## config.mk

```make
export PLATFORM = asap7
export DESIGN_NAME = reset_clock_manager
export DESIGN_NICKNAME = d
export VERILOG_FILES = /design/src/rtl/reset_clock_manager.sv
export SDC_FILE = /design/constraint.sdc
export NUM_CORES = 1
export LEC_CHECK = 0
export BUFFER_PORTS_ARGS = -buffer_cell BUFx3_ASAP7_75t_R
export CORE_MARGIN = 1
export CORE_UTILIZATION = 40
export CORNER = TC
export CTS_CLUSTER_DIAMETER = 30
export DETAILED_ROUTE_END_ITERATION = 6
export SLEW_MARGIN = 15
export SYNTH_ARGS = -nofsm -noshare
export SYNTH_HDL_FRONTEND = slang
export SYNTH_SLANG_ARGS = --single-unit
```

## constraint.sdc

```tcl
# times in ps, capacitances in fF
create_clock -name clk -period 200 [get_ports clk]
set_clock_uncertainty 15 [all_clocks]
set_input_delay 20 -clock clk [delete_from_list [all_inputs] [get_ports clk]]
set_output_delay 20 -clock clk [all_outputs]
set_load 2 [all_outputs]
```

## src/rtl/reset_clock_manager.sv

```systemverilog
// Board reset / clock-enable generator: power-on hold, debounced reset requests, release stretch,
// reset-cause capture and a clock-enable divider. Optional watchdog when WATCHDOG_EN is defined.
module reset_clock_manager #(
    parameter int CLK_DIV         = 2,
    parameter int POR_CYCLES      = 20,
    parameter int NUM_SOURCES     = 2,
    parameter int DEBOUNCE_CYCLES = 4,
    parameter int STRETCH_CYCLES  = 16,
    parameter int WDT_CYCLES      = 1000000
) (
    input  logic                   clk,
    input  logic                   reset,
    input  logic [NUM_SOURCES-1:0] rst_req,
    input  logic                   wdt_kick,
    output logic                   reset_o,
    output logic                   clk_en,
    output logic [NUM_SOURCES+1:0] reset_cause
);
    localparam int DEB_W   = $clog2(DEBOUNCE_CYCLES + 1);
    localparam int CNT_MAX = (POR_CYCLES > STRETCH_CYCLES) ? POR_CYCLES : STRETCH_CYCLES;
    localparam int CNT_W   = $clog2(CNT_MAX + 1);
    localparam int DIV_W   = $clog2(CLK_DIV + 1);

    localparam logic [DEB_W-1:0] DEB_LAST     = DEB_W'(DEBOUNCE_CYCLES - 1);
    localparam logic [CNT_W-1:0] POR_LAST     = CNT_W'(POR_CYCLES - 1);
    localparam logic [CNT_W-1:0] STRETCH_LAST = CNT_W'(STRETCH_CYCLES - 1);
    localparam logic [DIV_W-1:0] DIV_LAST     = DIV_W'(CLK_DIV - 1);

    typedef enum logic [1:0] {ST_POR, ST_RUN, ST_HOLD, ST_STRETCH} state_t;

    state_t                   state_reg;
    logic [CNT_W-1:0]         cnt_reg;
    logic                     reset_o_reg;
    logic [NUM_SOURCES+1:0]   cause_reg;
    logic [NUM_SOURCES-1:0]   level_vec;
    logic [NUM_SOURCES-1:0]   req_mask_reg;
    logic [DIV_W-1:0]         div_cnt_reg;
    logic                     clk_en_reg;
    logic                     wdt_expire;

    // Per-channel synchronizer and debouncer.
    genvar gi;
    generate
        for (gi = 0; gi < NUM_SOURCES; gi++) begin : g_deb
            logic             s1_reg;
            logic             s2_reg;
            logic             level_reg;
            logic [DEB_W-1:0] deb_cnt_reg;

            always_ff @(posedge clk) begin
                if (reset) begin
                    s1_reg      <= 1'b0;
                    s2_reg      <= 1'b0;
                    level_reg   <= 1'b0;
                    deb_cnt_reg <= '0;
                end else begin
                    s1_reg <= rst_req[gi];
                    s2_reg <= s1_reg;
                    if (s2_reg == level_reg) begin
                        deb_cnt_reg <= '0;
                    end else if (deb_cnt_reg == DEB_LAST) begin
                        level_reg   <= s2_reg;
                        deb_cnt_reg <= '0;
                    end else begin
                        deb_cnt_reg <= deb_cnt_reg + DEB_W'(1);
                    end
                end
            end

            assign level_vec[gi] = level_reg;
        end
    endgenerate

    // Registered copy of the debounced levels so the FSM decodes from a single flop stage.
    always_ff @(posedge clk) begin
        if (reset) req_mask_reg <= '0;
        else       req_mask_reg <= level_vec;
    end

`ifdef WATCHDOG_EN
    localparam int WDT_W = $clog2(WDT_CYCLES + 1);
    localparam logic [WDT_W-1:0] WDT_LAST = WDT_W'(WDT_CYCLES - 1);
    logic [WDT_W-1:0] wdt_cnt_reg;

    always_ff @(posedge clk) begin
        if (reset || state_reg != ST_RUN || wdt_kick || wdt_expire) wdt_cnt_reg <= '0;
        else                                                         wdt_cnt_reg <= wdt_cnt_reg + WDT_W'(1);
    end

    // A kick in the timeout cycle suppresses the expiry.
    assign wdt_expire = (state_reg == ST_RUN) && !wdt_kick && (wdt_cnt_reg == WDT_LAST);
`else
    logic unused_wdt;
    assign unused_wdt = wdt_kick ^ (WDT_CYCLES == 0);
    assign wdt_expire = 1'b0;
`endif

    always_ff @(posedge clk) begin
        if (reset) begin
            state_reg   <= ST_POR;
            cnt_reg     <= '0;
            reset_o_reg <= 1'b1;
            cause_reg   <= (NUM_SOURCES + 2)'(1);
        end else begin
            case (state_reg)
                ST_POR: begin
                    if (cnt_reg == POR_LAST) begin
                        cnt_reg <= '0;
                        if (|req_mask_reg) begin
                            state_reg <= ST_HOLD;
                            cause_reg <= cause_reg | {1'b0, req_mask_reg, 1'b0};
                        end else begin
                            state_reg   <= ST_RUN;
                            reset_o_reg <= 1'b0;
                        end
                    end else begin
                        cnt_reg <= cnt_reg + CNT_W'(1);
                    end
                end
                ST_RUN: begin
                    if (|req_mask_reg) begin
                        state_reg   <= ST_HOLD;
                        reset_o_reg <= 1'b1;
                        cause_reg   <= {1'b0, req_mask_reg, 1'b0};
                    end else if (wdt_expire) begin
                        state_reg   <= ST_STRETCH;
                        cnt_reg     <= '0;
                        reset_o_reg <= 1'b1;
                        cause_reg   <= {1'b1, {(NUM_SOURCES + 1){1'b0}}};
                    end
                end
                ST_HOLD: begin
                    cause_reg <= cause_reg | {1'b0, req_mask_reg, 1'b0};
                    if (!(|req_mask_reg)) begin
                        state_reg <= ST_STRETCH;
                        cnt_reg   <= '0;
                    end
                end
                default: begin
                    if (|req_mask_reg) begin
                        state_reg <= ST_HOLD;
                        cnt_reg   <= '0;
                        cause_reg <= cause_reg | {1'b0, req_mask_reg, 1'b0};
                    end else if (cnt_reg == STRETCH_LAST) begin
                        state_reg   <= ST_RUN;
                        cnt_reg     <= '0;
                        reset_o_reg <= 1'b0;
                    end else begin
                        cnt_reg <= cnt_reg + CNT_W'(1);
                    end
                end
            endcase
        end
    end

    always_ff @(posedge clk) begin
        if (reset || reset_o_reg) begin
            div_cnt_reg <= '0;
            clk_en_reg  <= 1'b0;
        end else begin
            div_cnt_reg <= (div_cnt_reg == DIV_LAST) ? '0 : div_cnt_reg + DIV_W'(1);
            clk_en_reg  <= (div_cnt_reg == DIV_LAST);
        end
    end

    // Masking with reset_o keeps clk_en low on the edge reset rises; CLK_DIV=1 bypasses the pipeline.
    assign clk_en      = !reset_o_reg && ((CLK_DIV == 1) || clk_en_reg);
    assign reset_o     = reset_o_reg;
    assign reset_cause = cause_reg;

endmodule

```

==> metrics, run 1 <==
FF-to-FF setup slack=-28 ps; reg2reg start=state_reg[1]$_SDFFE_PP0P_; critical path's largest stage delay=81 ps; Post-Layout Cell Count=220; Placement Rows=24; count of cell types in the netlist=34; CP endpoint kind=register; vias in the first global route=1188; Ports=11; top post-synthesis cells by area=DFFHQNx1 (46%), AND3x1 (3.9%), INVx1 (3.9%); pwr dens=11000 nW/um^2; wire per inst=1.30 um; die area=75.6 um^2; worst reg2reg endpoint=cnt_reg[1]$_SDFFE_PP0P_; Starting Density=41.7%; kind of critical path=reg2reg; gpl congestion=0.502; global routing usage on M3=11.1%; Tcrit/Tclk final=114%; CTS buffer count=3; design area=23.5 um^2; GR Util M2=10.3%; Hold WC Path Type=in2reg; FMAX=4.38 GHz; worst reg2reg path depth=5; Crit Path Max Fanout=7; cells after synthesis=126; chip height=8.70 um; fin. max-slew vios=0; placed cells=198; number of flip-flops in the largest register=6; clock latency on the worst-skew pair=52 ps; Relative slew margins=82.2%; CP max stage cell=DFFHQNx1; H-Tree Depth=1; WP data required=222 ps; syn_nets=131; maxcap violations=0; Static Leak=24.5 nW; RSZ-0062 raised after global routing=yes; worst path cell trace=INVx1 -> BUFx3 -> OA21x2 -> OA211x2 -> AOI211x1; vias=1205; Tot GR Track Use=5.06%; Post-Syn Area=17.9 um^2; Worst Path Arrival=250 ps; Port Buffer Count=8; total gr overflow=0; DR iter-0 viols=5; Worst Hold End=clk_en_reg$_SDFF_PP0_; clock tree buffer depth=2; grt M4 use=1.67%; clock-pin slew on the worst setup and hold paths=48 ps; Yosys warning count=1; DRC Markers=0; area leader, netlist=DFFHQNx1; Die W=8.70 um; CTS Sinks=28; Peak VDD IR=2510 uV; first-pass GRT wire length=497 um; placed instance area=21.4 um^2; Hold Path Depth=4; mean post-synth cell area=0.142 um^2; largest net degree at the start of global routing=17; FF+latch count, synth=28; Root Buffer=BUFx2; outcome=complete, but fails checks; Seq/Total Area, Yosys=45.5%; Pre-Repair DR Iteration Count=2; area delta synth->final=30.8%; worst-margin pin slew=57.0 ps; Hold Fails Final Rpt=0; Setup WS post-layout=-28.4 ps; failing checks=setup timing; final core utilization=54.5%; CP Launch Type=register; grt peak-use layer=M3; Nets=178; setup violators final=11; hold wc startpoint=reset; detailed-placement wirelength estimate=211 um; post-synth top area share=45.5%; minimum clock period=228 ps; antenna-violating nets left=0; DR vias/cell=5.48; WL final=287 um; Antenna diodes=0; Core ar.=43.0 um^2; share of cells above drive strength 1=51.2%; CTS tree=built
-- critical path: cells and delay by family, from the launching register on --
family                 cells  cell delay, ps
DFF                        1              81
AOI/OAI and AO/OA          3              68
buffers and inverters      2              48
-- routing by layer --
layer / routed length (um) / up-vias / part of all wire [%]
M2: 114 / 652 / 40
M6: 0 / 0 / 0
M7: 0 / - / 0
M5: 3 / 0 / 1.0
M1: - / 515 / -
M3: 152 / 33 / 53
M4: 18 / 5 / 6.3
-- metrics by stage --
stage	hold slack [ps]	setup TNS (ps)	setup WS, ps	total power [mW]
2_1_floorplan	11.0	-136	-21.2	0.189
5_1_grt	5.57	-278	-32.8	0.266
3_3_place_gp	26.4	-175	-20.0	0.194
3_5_place_dp	26.6	-177	-21.9	0.195
6_report	3.34	-226	-28.4	0.258
4_1_cts	4.26	-215	-28.7	0.261
-- area by class of cell --
type,instances,area [um^2]
clock buffer,3,0.219
clock inverter,1,0.0729
fill,237,19.6
inverter,18,0.846
multi-input combinational,73,8.57
sequential,28,8.16
tap,48,1.40
tie,1,0.0437
timing repair buffer,48,4.14
-- cells by family after synthesis --
logic type | Yosys count | share of synthesized area (%)
xor gates and xnor gates | 4 | 3.58
other | 1 | 0.244
AOI/OAI and AO/OA | 21 | 17.6
buffers and inverters | 24 | 7.72
and+or+nand+nor | 48 | 25.4
DFF | 28 | 45.5
-- cell usage in the layout (no fill, tap or decap), types with 4 or more instances in the layout --
master / Yosys / routed
BUFx3: 1 / 39
DFFHQNx1: 28 / 28
INVx1: 16 / 14
BUFx2: 3 / 11
NOR2x1: 7 / 7
OR2x2: 7 / 7
AND3x1: 8 / 7
NAND2x1: 6 / 5
AND2x2: 6 / 5
INVx2: 2 / 4
XOR2x2: 4 / 4
OAI22x1: 4 / 4
-- synthesized netlist by cell type --
master	n
AOI211x1	2
NOR2x1	7
INVx2	2
BUFx4f	1
OA21x2	2
AND2x2	6
AO221x1	1
BUFx6f	1
AND4x1	3
OR3x1	3
OR5x1	2
OR2x2	7
OA31x2	2
OR4x1	2
AO21x2	1
AOI22x1	1
INVx1	16
NAND2x2	1
AND3x1	8
OAI22x1	4
AO221x2	1
NOR3x1	1
XOR2x2	4
DFFHQNx1	28
OA221x2	2
BUFx2	3
TIELOx1	1
AND5x1	1
AOI21x1	1
AND2x4	1
BUFx3	1
OA211x2	3
AO21x1	1
NAND2x1	6
-- power by group --
group          switching (mW)  total, mW  internal, mW
registers             0.00224      0.169         0.167
clock network          0.0501     0.0680        0.0179
logic                 0.00929     0.0211        0.0118
-- worst max-delay path by stage --
stage	to	from	slack, ps	cells after the start
floorplan	cnt_reg[1]$_SDFFE_PP0P_	req_mask_reg[1]$_SDFF_PP0_	-21	4
global placement	cnt_reg[1]$_SDFFE_PP0P_	req_mask_reg[0]$_SDFF_PP0_	-20	4
detailed placement	cnt_reg[1]$_SDFFE_PP0P_	req_mask_reg[0]$_SDFF_PP0_	-22	4
CTS	cnt_reg[1]$_SDFFE_PP0P_	req_mask_reg[1]$_SDFF_PP0_	-29	4
global route	cnt_reg[1]$_SDFFE_PP0P_	state_reg[1]$_SDFFE_PP0P_	-33	5
finish	cnt_reg[1]$_SDFFE_PP0P_	state_reg[1]$_SDFFE_PP0P_	-28	5
-- repair_timing --
item	CTS	global route
setup buffers	7	3
hold buffers	8	0
endpoints found under the hold margin	12	0
setup endpoints to repair	12	12
pin swaps	12	4
resized for setup	7	0
Note: power is estimated with default switching activity, not from simulation.
==> run 2: changes to the inputs <==
- clock period: 200 -> 233 ps (I/O delays scaled with it)
==> metrics, run 2 (synthesis gave the netlist of run 1 again) <==
outcome=finished, final reports clean; Antenna diodes=0 (unchanged); Clk network pwr share=26.8% (+0.4 points); Pre-Repair DR Iteration Count=2 (unchanged); most frequent cells in the layout=DFFHQNx1 (28), BUFx3 (23), INVx1 (16), BUFx2 (10); pre-CTS setup slack=4.28 ps (+26.2 ps); Tot GR Track Use=4.49% (-0.57 points); P_int=0.167 mW (-15%); Starting Density=41.7% (unchanged); Peak VDD IR=2280 uV (-9.3%); area delta synth->final=21.2%; die area=75.6 um^2 (unchanged); DR vias/cell=5.48 (about the same); Setup WS post-layout=3.02 ps (+31.4 ps); final core utilization=50.5% (-4.0 points); wire per inst=1.30 um (-0.31%); setup violators final=0 (-11); first-pass GRT wire length=444 um (-11%); Reg power frac=66.2% (+0.7 points); Port Buffer Count=8 (unchanged); design area=21.7 um^2 (-7.3%); largest net degree at the start of global routing=17 (unchanged); Placement Rows=24 (unchanged); WL final=264 um (-8.0%); gpl congestion=0.487 (-3.0%); kind of critical path=reg2reg; DRC Markers=0 (unchanged); Root Buffer=BUFx2; Crit Path Max Fanout=4 (-3); placed instance area=20.4 um^2 (-4.6%); clock tree buffer depth=2 (unchanged); CTS buffer count=3 (unchanged); Ports=11 (unchanged); Die W=8.70 um (unchanged); Worst Path Arrival=256 ps (+6 ps); Fin Setup TNS=0 ps (+226 ps); Static Leak=21.0 nW (-15%); antenna-violating nets left=0 (unchanged); Sw Ratio=24.0% (+0.079 points); Logic pwr share=7.0% (-1.2 points); WP data required=259 ps (+37 ps); FMAX=4.35 GHz (-0.71%); Hold Fails Final Rpt=0 (unchanged); grt peak-use layer=M2; maxcap violations=0 (unchanged); grt M4 use=1.51% (-0.16 points); minimum clock period=230 ps (+1.63 ps); GR Util M2=10.3% (-0.015 points); Relative slew margins=75.1% (-7.0 points); CTS Sinks=28 (unchanged); worst-margin pin slew=79.5 ps (+22.6 ps); fin. max-slew vios=0 (unchanged); pwr dens=10100 nW/um^2 (-8.3%); H-Tree Depth=1 (unchanged); Core ar.=43.0 um^2 (unchanged); commonest non-fill, non-tap cell in the layout=DFFHQNx1; DR iter-0 viols=32 (+27); clock-pin slew on the worst setup and hold paths=48 ps (about the same); chip height=8.70 um (unchanged); RSZ-0062 raised after global routing=yes; total gr overflow=0 (unchanged); CP Launch Type=register; fill cell count=237 (unchanged); DR WL M4=14 um (-22%); clock latency on the worst-skew pair=52 ps (about the same); Tcrit/Tclk final=98.7% (-15 points); M3 routed WL=131 um (-14%); area of the multi-input gates=8.35 um^2 (-2.6%); wire length on M2=115 um (+0.88%); CP endpoint kind=register; share of cells above drive strength 1=43.9% (-7.3 points); vias=1112 (-7.7%); vias in the first global route=1044 (-12%); CTS tree=built; Nets=161 (-9.6%); Psw=0.0526 mW (-15%); Tot Pwr=0.219 mW (-15%); detailed-placement wirelength estimate=203 um (-3.7%); register area=8.16 um^2 (unchanged); number of flip-flops in the largest register=6 (unchanged); Hold WC Path Type=in2reg; global routing usage on M3=8.79% (-2.3 points)
-- run 2: changes by cell type in the layout (fill, tap and decap cells not counted), sizes merged --
| cell | before | now |
|---|---|---|
| BUF | 51 | 34 |
-- run 2: power groups by stage --
stage	registers [mW]	logic [mW]	clock network (mW)
floorplan	0.152	0.0103	0
global placement	0.152	0.0133	0
detailed placement	0.152	0.0135	0
CTS	0.145	0.0155	0.0600
global route	0.146	0.0162	0.0651
finish	0.145	0.0154	0.0587
-- run 2: critical path, stage by stage (launching register included) --
cell	delay, ps
DFFHQNx1	76
AND2x4	30
OR3x1	37
OA211x2	46
AOI211x1	16
-- run 2: path summary, 6_finish.rpt --
check,startpoint,to,slack (ps),cells after the start
worst max-delay path,req_mask_reg[1]$_SDFF_PP0_,cnt_reg[1]$_SDFFE_PP0P_,3,4
worst min-delay path,reset,g_deb[0].s2_reg$_SDFF_PP0_,3,4
worst max register to register,req_mask_reg[1]$_SDFF_PP0_,cnt_reg[1]$_SDFFE_PP0P_,3,4
worst min register to register,g_deb[0].s1_reg$_SDFF_PP0_,g_deb[0].s2_reg$_SDFF_PP0_,34,1
-- run 2: repair_timing --
item                                    CTS  global route
pin swaps                                 0             4
endpoints found under the setup margin    2             6
endpoints found under the hold margin    10             0
hold buffers                              7             0
resized for setup                         1             1
setup buffers                             2             3
-- run 2: metrics by stage --
step                      hold WS (ps)  instances
after global routing              1.18        203
after detailed placement          29.7        187
after floorplan                   14.3        126
after CTS                         1.78        200
after global placement            29.7        187
final                             2.91        203
-- run 2: metal layers --
layer / up-vias / share of wire, %
M2: 597 / 44
M6: 0 / 0
M4: 7 / 5.3
M7: - / 0
M1: 481 / -
M5: 0 / 1.1
M3: 27 / 50
-- run 2: cell type report --
class                           instances  share of cell area, %
Multi-Input combinational cell         73                   38.4
Tie cell                                1                  0.201
Clock inverter                          1                  0.335
Clock buffer                            3                   1.01
Sequential cell                        28                   37.6
Timing Repair Buffer                   31                   12.3
Tap cell                               48                   6.44
Inverter                               18                   3.76
==> run 3: changes to the inputs <==
- CTS_BUF_LIST: default -> BUFx16f_ASAP7_75t_R
==> metrics, run 3 (synthesis gave the netlist of run 1 again) <==
fin. max-slew vios=0 (unchanged); Relative slew margins=74.7% (-0.41 points); CTS tree=built; WL final=260 um (-1.5%); share of cells above drive strength 1=39.3% (-4.6 points); Die W=8.70 um (unchanged); first-pass GRT wire length=452 um (+1.8%); Crit Path Max Fanout=4 (unchanged); antenna-violating nets left=0 (unchanged); CTS Sinks=28 (unchanged); largest net degree at the start of global routing=17 (unchanged); CTS buffer count=3 (unchanged); setup violators final=0 (unchanged); detailed-placement wirelength estimate=203 um (unchanged); outcome=finished, final reports clean; DR vias/cell=5.40 (-1.4%); Fin Setup TNS=0 ps (unchanged); minimum clock period=228 ps (-2.47 ps); Hold Path Depth=3 (-1); worst reg2reg endpoint=cnt_reg[1]$_SDFFE_PP0P_; Port Buffer Count=8 (unchanged); Placement Rows=24 (unchanged); CP Launch Point=req_mask_reg[0]$_SDFF_PP0_; Worst Path Arrival=235 ps (-21 ps); CP endpoint kind=register; Peak VDD IR=3920 uV (+72%); vias=1042 (-6.3%); hold wc startpoint=rst_req[0]; Hold WC Path Type=in2reg; Pre-Repair DR Iteration Count=2 (unchanged); DR iter-0 viols=18 (-44%); most frequent cells in the layout=DFFHQNx1 (28), BUFx3 (19), INVx1 (16), AND3x1 (8); RSZ-0062 raised after global routing=no; kind of critical path=reg2reg; die area=75.6 um^2 (unchanged); Static Leak=20.6 nW (-1.6%); Tot GR Track Use=4.57% (+0.085 points); vias in the first global route=1034 (-0.96%); Worst Hold End=g_deb[0].s1_reg$_SDFF_PP0_; post-CTS setup buffers=0 (-2); WP data required=241 ps (-18 ps); total gr overflow=0 (unchanged); maxcap violations=0 (unchanged); FF-to-FF setup slack=5 ps (+2 ps); H-Tree Depth=1 (unchanged); FMAX=4.40 GHz (+1.1%); Antenna diodes=0 (unchanged); Root Buffer=BUFx16f; DRC Markers=0 (unchanged); Nets=151 (-6.2%); clock tree buffer depth=2 (unchanged); chip height=8.70 um (unchanged); commonest non-fill, non-tap cell in the layout=DFFHQNx1; CP Launch Type=register; Ports=11 (unchanged); reg2reg start=req_mask_reg[0]$_SDFF_PP0_; worst reg2reg path depth=4 (unchanged); gpl congestion=0.487 (unchanged); Hold Fails Final Rpt=0 (unchanged); area delta synth->final=20.5%; wire per inst=1.35 um (+3.6%); Core ar.=43.0 um^2 (unchanged); worst-margin pin slew=80.8 ps (+1.32 ps); clock latency on the worst-skew pair=37 ps (-15 ps); Starting Density=41.7% (unchanged); clock-pin slew on the worst setup and hold paths=12 ps (-36 ps); Tcrit/Tclk final=97.6% (-1.1 points); pwr dens=14100 nW/um^2 (+40%); Tot Pwr=0.305 mW (+39%); number of flip-flops in the largest register=6 (unchanged)
run 3: cell types whose count changed in the layout (fill, tap and decap cells not counted):
| cell | previous run | this run |
|---|---|---|
| AND3x1 | 7 | 8 |
| BUFx16f | 0 | 3 |
| BUFx2 | 10 | 2 |
| BUFx6f | 1 | 0 |
| BUFx3 | 23 | 19 |
| AND3x2 | 1 | 0 |
run 3: timing repair:
action	in CTS	in global routing
hold buffers	2	0
gates resized for setup	0	0
endpoints found under the hold margin	2	0
run 3: cell type report:
| cell class | count | area (um^2) |
|---|---|---|
| Sequential cell | 28 | 8.16 |
| Tie cell | 1 | 0.0437 |
| Clock buffer | 3 | 0.962 |
| Multi-Input combinational cell | 73 | 8.34 |
| Clock inverter | 1 | 0.0729 |
| Inverter | 18 | 0.816 |
| Tap cell | 48 | 1.40 |
| Fill cell | 228 | 21.4 |
| Timing Repair Buffer | 21 | 1.81 |
run 3: how the worst max path moves through the flow:
stage | endpoint
after floorplan | cnt_reg[1]$_SDFFE_PP0P_
after global placement | cnt_reg[1]$_SDFFE_PP0P_
after detailed placement | cnt_reg[1]$_SDFFE_PP0P_
after CTS | cnt_reg[1]$_SDFFE_PP0P_
after global routing | cnt_reg[1]$_SDFFE_PP0P_
final | cnt_reg[1]$_SDFFE_PP0P_
run 3: through the flow:
step	worst slack, ps	util, %	hold WS (ps)	area [um^2]	instances
final	5.49	50.2	5.78	21.6	193
after global routing	0.868	50.2	5.05	21.6	193
after CTS	6.89	50.2	5.36	21.6	193
after detailed placement	4.28	47.5	29.7	20.4	187
after global placement	5.03	47.5	29.7	20.4	187
after floorplan	8.84	-	14.3	17.9	126
run 3: critical path, cell delays in order, from the launching register on:
cell and delay (ps):
DFFHQNx1 67, AND2x4 32, OR3x1 37, OA211x2 46
AOI211x1 16
run 3: power breakdown:
group / leakage (nW) / internal (mW) / total (mW) / switching [mW]
logic: 12.8 / 0.00712 / 0.0140 / 0.00686
clock network: 1.61 / 0.0912 / 0.142 / 0.0513
registers: 6.16 / 0.146 / 0.148 / 0.00205
total: 20.6 / 0.244 / 0.305 / 0.0602
run 3: metal layers:
metal | track usage (%) | wire length (um)
M7 | 0 | 0
M6 | 0 | 0
M5 | 1.36 | 3
M4 | 1.51 | 12
M3 | 9.04 | 128
M2 | 10.3 | 115
